### src/rtl/analyzer_pkg.sv
// rtl/analyzer_pkg.sv - shared readback/capture state encoding and ring wrap-add helper
package analyzer_pkg;

    typedef enum logic [1:0] {
        ST_IDLE    = 2'd0,
        ST_READING = 2'd1,
        ST_DONE    = 2'd2
    } rb_state_t;

    // Operands are assumed already inside the ring, so one conditional subtract suffices.
    function automatic logic [63:0] wrap_add(input logic [63:0] a,
                                             input logic [63:0] b,
                                             input logic [63:0] depth);
        logic [63:0] sum;
        sum = a + b;
        return (sum >= depth) ? (sum - depth) : sum;
    endfunction

endpackage

### src/rtl/ring_addr_step.sv
// rtl/ring_addr_step.sv - advance a ring packet address by BURST, wrapping at DEPTH
module ring_addr_step
    import analyzer_pkg::*;
#(
    parameter int ADDR_W = 32,
    parameter int DEPTH  = 2**25,
    parameter int BURST  = 4
) (
    input  logic [ADDR_W-1:0] cur,
    output logic [ADDR_W-1:0] next
);

    assign next = ADDR_W'(wrap_add(64'(cur), 64'(BURST), 64'(DEPTH)));

endmodule

### src/rtl/trace_readback_sequencer.sv
// rtl/trace_readback_sequencer.sv - walks a trace window in BURST-packet read requests; READBACK_ABORT_EN adds abort
module trace_readback_sequencer
    import analyzer_pkg::*;
#(
    parameter int ADDR_W = 32,
    parameter int DEPTH  = 2**25,
    parameter int BURST  = 4,
    parameter int CNT_W  = 24
) (
    input  logic              clk,
    input  logic              reset,
    input  logic              start,
    input  logic              capture_idle,
    input  logic [ADDR_W-1:0] win_begin,
    input  logic [ADDR_W-1:0] win_end,
    output logic              rd_req,
    output logic [ADDR_W-1:0] rd_addr,
    output logic              rd_last,
    input  logic              rd_ready,
`ifdef READBACK_ABORT_EN
    input  logic              abort,
`endif
    output logic              busy,
    output logic              done,
    output logic [CNT_W-1:0]  req_count
);

    localparam logic [ADDR_W:0] BURST_R = (ADDR_W+1)'(BURST);

    rb_state_t         state;
    logic [ADDR_W-1:0] cur;
    logic [ADDR_W-1:0] cur_next;
    logic [ADDR_W:0]   remaining;
    logic [ADDR_W:0]   rem_next;
    logic [ADDR_W:0]   rem_init;
    logic [63:0]       span;
    logic              xfer;
    logic              abort_req;

    ring_addr_step #(
        .ADDR_W (ADDR_W),
        .DEPTH  (DEPTH),
        .BURST  (BURST)
    ) u_step (
        .cur  (cur),
        .next (cur_next)
    );

    // Window length modulo ring size; an empty span means the whole ring.
    always_comb begin
        span     = wrap_add(64'(win_end), 64'(DEPTH) - 64'(win_begin), 64'(DEPTH));
        rem_init = (span == 64'd0) ? (ADDR_W+1)'(DEPTH) : (ADDR_W+1)'(span);
    end

    assign rem_next = (remaining > BURST_R) ? (remaining - BURST_R) : '0;
    assign xfer     = rd_req & rd_ready;

`ifdef READBACK_ABORT_EN
    assign abort_req = abort;
`else
    assign abort_req = 1'b0;
`endif

    always_ff @(posedge clk) begin
        if (reset) begin
            state     <= ST_IDLE;
            cur       <= '0;
            remaining <= '0;
            rd_req    <= 1'b0;
            rd_addr   <= '0;
            rd_last   <= 1'b0;
            busy      <= 1'b0;
            done      <= 1'b0;
            req_count <= '0;
        end else begin
            case (state)
                ST_IDLE: begin
                    done <= 1'b0;
                    if (start && capture_idle) begin
                        state     <= ST_READING;
                        cur       <= win_begin;
                        rd_addr   <= win_begin;
                        remaining <= rem_init;
                        rd_last   <= (rem_init <= BURST_R);
                        rd_req    <= 1'b1;
                        busy      <= 1'b1;
                        req_count <= '0;
                    end
                end
                ST_READING: begin
                    if (xfer) begin
                        cur       <= cur_next;
                        remaining <= rem_next;
                        req_count <= req_count + CNT_W'(1);
                    end
                    // An abort still counts a transfer accepted in the same cycle.
                    if ((xfer && rd_last) || abort_req) begin
                        state   <= ST_DONE;
                        rd_req  <= 1'b0;
                        rd_last <= 1'b0;
                        done    <= 1'b1;
                    end else if (xfer) begin
                        rd_addr <= cur_next;
                        rd_last <= (rem_next <= BURST_R);
                    end
                end
                ST_DONE: begin
                    state <= ST_IDLE;
                    done  <= 1'b0;
                    busy  <= 1'b0;
                end
                default: begin
                    state <= ST_IDLE;
                end
            endcase
        end
    end

endmodule

### config.mk
export PLATFORM = asap7
export DESIGN_NAME = trace_readback_sequencer
export DESIGN_NICKNAME = d
export VERILOG_FILES = /design/src/rtl/analyzer_pkg.sv /design/src/rtl/ring_addr_step.sv /design/src/rtl/trace_readback_sequencer.sv
export SDC_FILE = /design/constraint.sdc
export NUM_CORES = 1
export LEC_CHECK = 0
export BUFFER_PORTS_ARGS = -buffer_cell BUFx2_ASAP7_75t_R
export CAP_MARGIN = 20
export CORE_UTILIZATION = 66
export CORNER = BC
export DETAILED_ROUTE_END_ITERATION = 8
export PLACE_DENSITY = 0.92
export SYNTH_ARGS = -nofsm -noshare
export SYNTH_HDL_FRONTEND = slang
export SYNTH_HIERARCHICAL = 1
export SYNTH_MINIMUM_KEEP_SIZE = 0
export SYNTH_SLANG_ARGS = --single-unit
export TNS_END_PERCENT = 100
### constraint.sdc
# times in ps, capacitances in fF
create_clock -name clk -period 970 [get_ports clk]
set_input_delay 291 -clock clk [delete_from_list [all_inputs] [get_ports clk]]
set_output_delay 291 -clock clk [all_outputs]
set_load 10 [all_outputs]
==> insert_results.sql <==
INSERT INTO impl_metrics (metric_group, metric, value, unit) VALUES
('run_status', 'result_of_the_run', 'completed', ''),
('setup_path', 'critPathBufInv', '2', ''),
('placed_design', 'dp_hpwl', '3250', 'um'),
('clock_tree', 'cts_buffer_depth', '2', ''),
('global_routing', 'grt_start_max_net_pins', '51', ''),
('yosys', 'synth_cell_type_count', '51', ''),
('layout', 'antennaDiodeCount', '0', ''),
('yosys', 'netlist_instances', '1622', ''),
('pwr', 'power.share.switching', '0.360', ''),
('detailed_routing', 'm2_length', '1400', 'um'),
('floorplan', 'std_cell_rows', '62', ''),
('floorplan', 'fp.dieArea', '360', 'um^2'),
('placed_design', 'io_buffer_count', '128', ''),
('yosys', 'synth-seq-area-share', '0.195', ''),
('detailed_routing', 'detail_route.wl_per_cell', '2.40', 'um'),
('yosys', 'syn-cell-area', '190', 'um^2'),
('floorplan', 'core-area', '284', 'um^2'),
('layout', 'layout.cells.most_common_list', 'INVx1_ASAP7_75t_R, AO21x1_ASAP7_75t_R, BUFx2_ASAP7_75t_R, DFFHQNx1_ASAP7_75t_R, XNOR2x2_ASAP7_75t_R', ''),
('layout', 'mostFrequentLayoutCell', 'INVx1_ASAP7_75t_R', ''),
('setup_path', 'timing.setup.critical_path_class', 'in2reg', ''),
('setup_path', 'worstPathRequired', '1016', 'ps'),
('timing', 'final_total_negative_setup_slack', '0', 'ps'),
('timing', 'rsz_0062_raised_after_global_routing', 'false', ''),
('setup_path', 'cp_data_arrival_time', '830', 'ps'),
('floorplan', 'die_x_extent', '19.0', 'um'),
('floorplan', 'die_height', '19.0', 'um'),
('clock_tree', 'post_cts_hold_buffer_count', '0', ''),
('clock_tree', 'postCtsSetupRepairBufs', '0', ''),
('setup_path', 'worstRegToRegCells', '12', ''),
('global_routing', 'grt_pass1_vias', '13863', ''),
('pwr', 'netSwitchingPower', '290', 'uW'),
('placed_design', 'pre_cts_setup_slack', '141', 'ps'),
('placed_design', 'dp_cells', '1775', ''),
('clock_tree', 'clock_tree_from_tritoncts', 'done', ''),
('placed_design', 'placement.cell_area', '195', 'um^2'),
('detailed_routing', 'detailedRoute.firstIterationViolations', '407', ''),
('timing', 'slew_limit_fails', '0', ''),
('setup_path', 'cp_slowest_stage_delay', '83', 'ps'),
('timing', 'fin_skew', '5.60', 'ps'),
('clock_tree', 'clock_sinks', '127', ''),
('setup_path', 'timing.critical_path.max_delay_family', 'simple AND/OR/NAND/NOR gates', ''),
('pwr', 'power.share.combinational', '0.391', ''),
('yosys', 'syn-num-nets', '1692', ''),
('floorplan', 'floorplan.initialDensity', '0.671', ''),
('detailed_routing', 'wl_m3', '2220', 'um'),
('floorplan', 'design.portCount', '129', ''),
('pwr', 'power.share.clock', '0.323', ''),
('global_routing', 'grt.overflow.total', '0', ''),
('timing', 'fmaxAchievable', '1280', 'MHz'),
('setup_path', 'critical_path.slowest_cell', 'OR4x1_ASAP7_75t_R', ''),
('setup_path', 'r2r_slack', '493', 'ps'),
('setup_path', 'critical_path.startpoint_type', 'primary input', ''),
('detailed_routing', 'final_antenna_net_count', '0', ''),
('placed_design', 'globalplace.congestion', '0.616', ''),
('global_routing', 'grt_util_all_layers', '0.142', ''),
('detailed_routing', 'wl_m4', '611', 'um'),
('setup_path', 'cp_cell_sequence', 'BUFx2, OR5x1, BUFx3, OR4x1, OAI21x1, XNOR2x2, XNOR2x2, AND3x1, NAND3x1, OA211x2, OAI21x1, NAND2x2, OR4x1, OR4x1, OR4x1, AO21x1, OA211x2, NOR2x2', ''),
('hold_path', 'worst_hold_startpoint', 'rd_addr[27]', ''),
('yosys', 'yosys_most_used_dff', 'DFFHQNx1_ASAP7_75t_R', ''),
('layout', 'instances_no_fill', '1807', ''),
('detailed_routing', 'firstDrtPassIters', '6', ''),
('pwr', 'share_seq_of_total_power', '0.286', ''),
('hold_path', 'hold-path-endpoint', 'rd_addr[27]', ''),
('setup_path', 'worstReg2RegEnd', 'req_count[19]', ''),
('hold_path', 'hold_depth', '1', ''),
('setup_path', 'reg2reg_from', 'state[0]', ''),
('timing', 'timing_hold_violations_final', '0', ''),
('yosys', 'postSynth.asyncResetShare', '0', ''),
('detailed_routing', 'drt_drc_violations_left', '0', ''),
('pwr', 'internal_power', '515', 'uW'),
('global_routing', 'grt_first_pass_wirelength', '6820', 'um');
-- power groups by stage --
stage	Sequential, mW	Clock, mW	Combinational [mW]
after global routing	0.231	0.268	0.324
final	0.230	0.260	0.315
after detailed placement	0.236	0	0.310
after CTS	0.230	0.260	0.311
after global placement	0.236	0	0.306
after floorplan	0.233	0	0.278
-- area by class of cell --
| class | count | area, um^2 | share of cell area |
|---|---|---|---|
| multi-input cells | 1216 | 137 | 0.674 |
| flip-flops and latches | 127 | 37.0 | 0.182 |
| repair buffers | 137 | 10.1 | 0.0498 |
| inverters | 171 | 7.48 | 0.0368 |
| clock buffers | 20 | 4.68 | 0.0231 |
| well taps | 124 | 3.62 | 0.0178 |
| clock inverters | 12 | 3.27 | 0.0161 |
-- cell usage after synthesis (41+ instances only) --
cell type	count	area [um^2]
INVx1_ASAP7_75t_R	171	7.48
AO21x1_ASAP7_75t_R	137	12.0
DFFHQNx1_ASAP7_75t_R	127	37.0
XNOR2x2_ASAP7_75t_R	102	16.4
AND3x1_ASAP7_75t_R	99	8.66
NAND2x1_ASAP7_75t_R	96	8.40
BUFx2_ASAP7_75t_R	82	5.98
AND2x2_ASAP7_75t_R	75	6.56
OR3x1_ASAP7_75t_R	74	6.47
AOI21x1_ASAP7_75t_R	67	7.81
NOR2x1_ASAP7_75t_R	60	5.25
OA21x2_ASAP7_75t_R	60	6.12
OAI21x1_ASAP7_75t_R	52	6.07
AND4x1_ASAP7_75t_R	41	4.18
-- routing by layer --
metal  vias up  GRT usage  part of all wire
M1        5877          -                 -
M2        8273      0.315              0.32
M3        1279      0.304              0.51
M4         120     0.0390              0.14
M5           0     0.0278             0.025
M6           0          0                 0
M7           -          0                 0
-- state kept, by name, indices dropped and copies added, names as in the netlist --
name / cells
remaining: 33
cur: 32
rd_addr: 32
req_count: 24
state: 2
busy: 1
done: 1
rd_last: 1
rd_req: 1
-- worst max path at each step --
stage	startpoint	end	slack, ps	cells past startpoint
finish	win_begin[0]	remaining[25]	187	18
global route	win_begin[1]	remaining[25]	177	18
CTS	win_begin[1]	remaining[25]	200	18
detailed placement	win_begin[1]	remaining[25]	141	17
global placement	win_begin[1]	remaining[25]	146	17
floorplan	win_begin[4]	rd_last	249	20
-- logic make-up (layout without fill, tap and decap cells) --
logic type | count (synthesis) | after routing | share of synthesized area
AND/OR/NAND/NOR | 587 | 587 | 0.293
AO/OA/AOI/OAI | 482 | 482 | 0.303
buffers and inverters | 279 | 340 | 0.0868
XOR/XNOR | 139 | 139 | 0.117
flip-flops | 127 | 127 | 0.195
adder cells (fa/ha/maj) | 8 | 8 | 0.00590
Power figures use the tool's default switching activity.
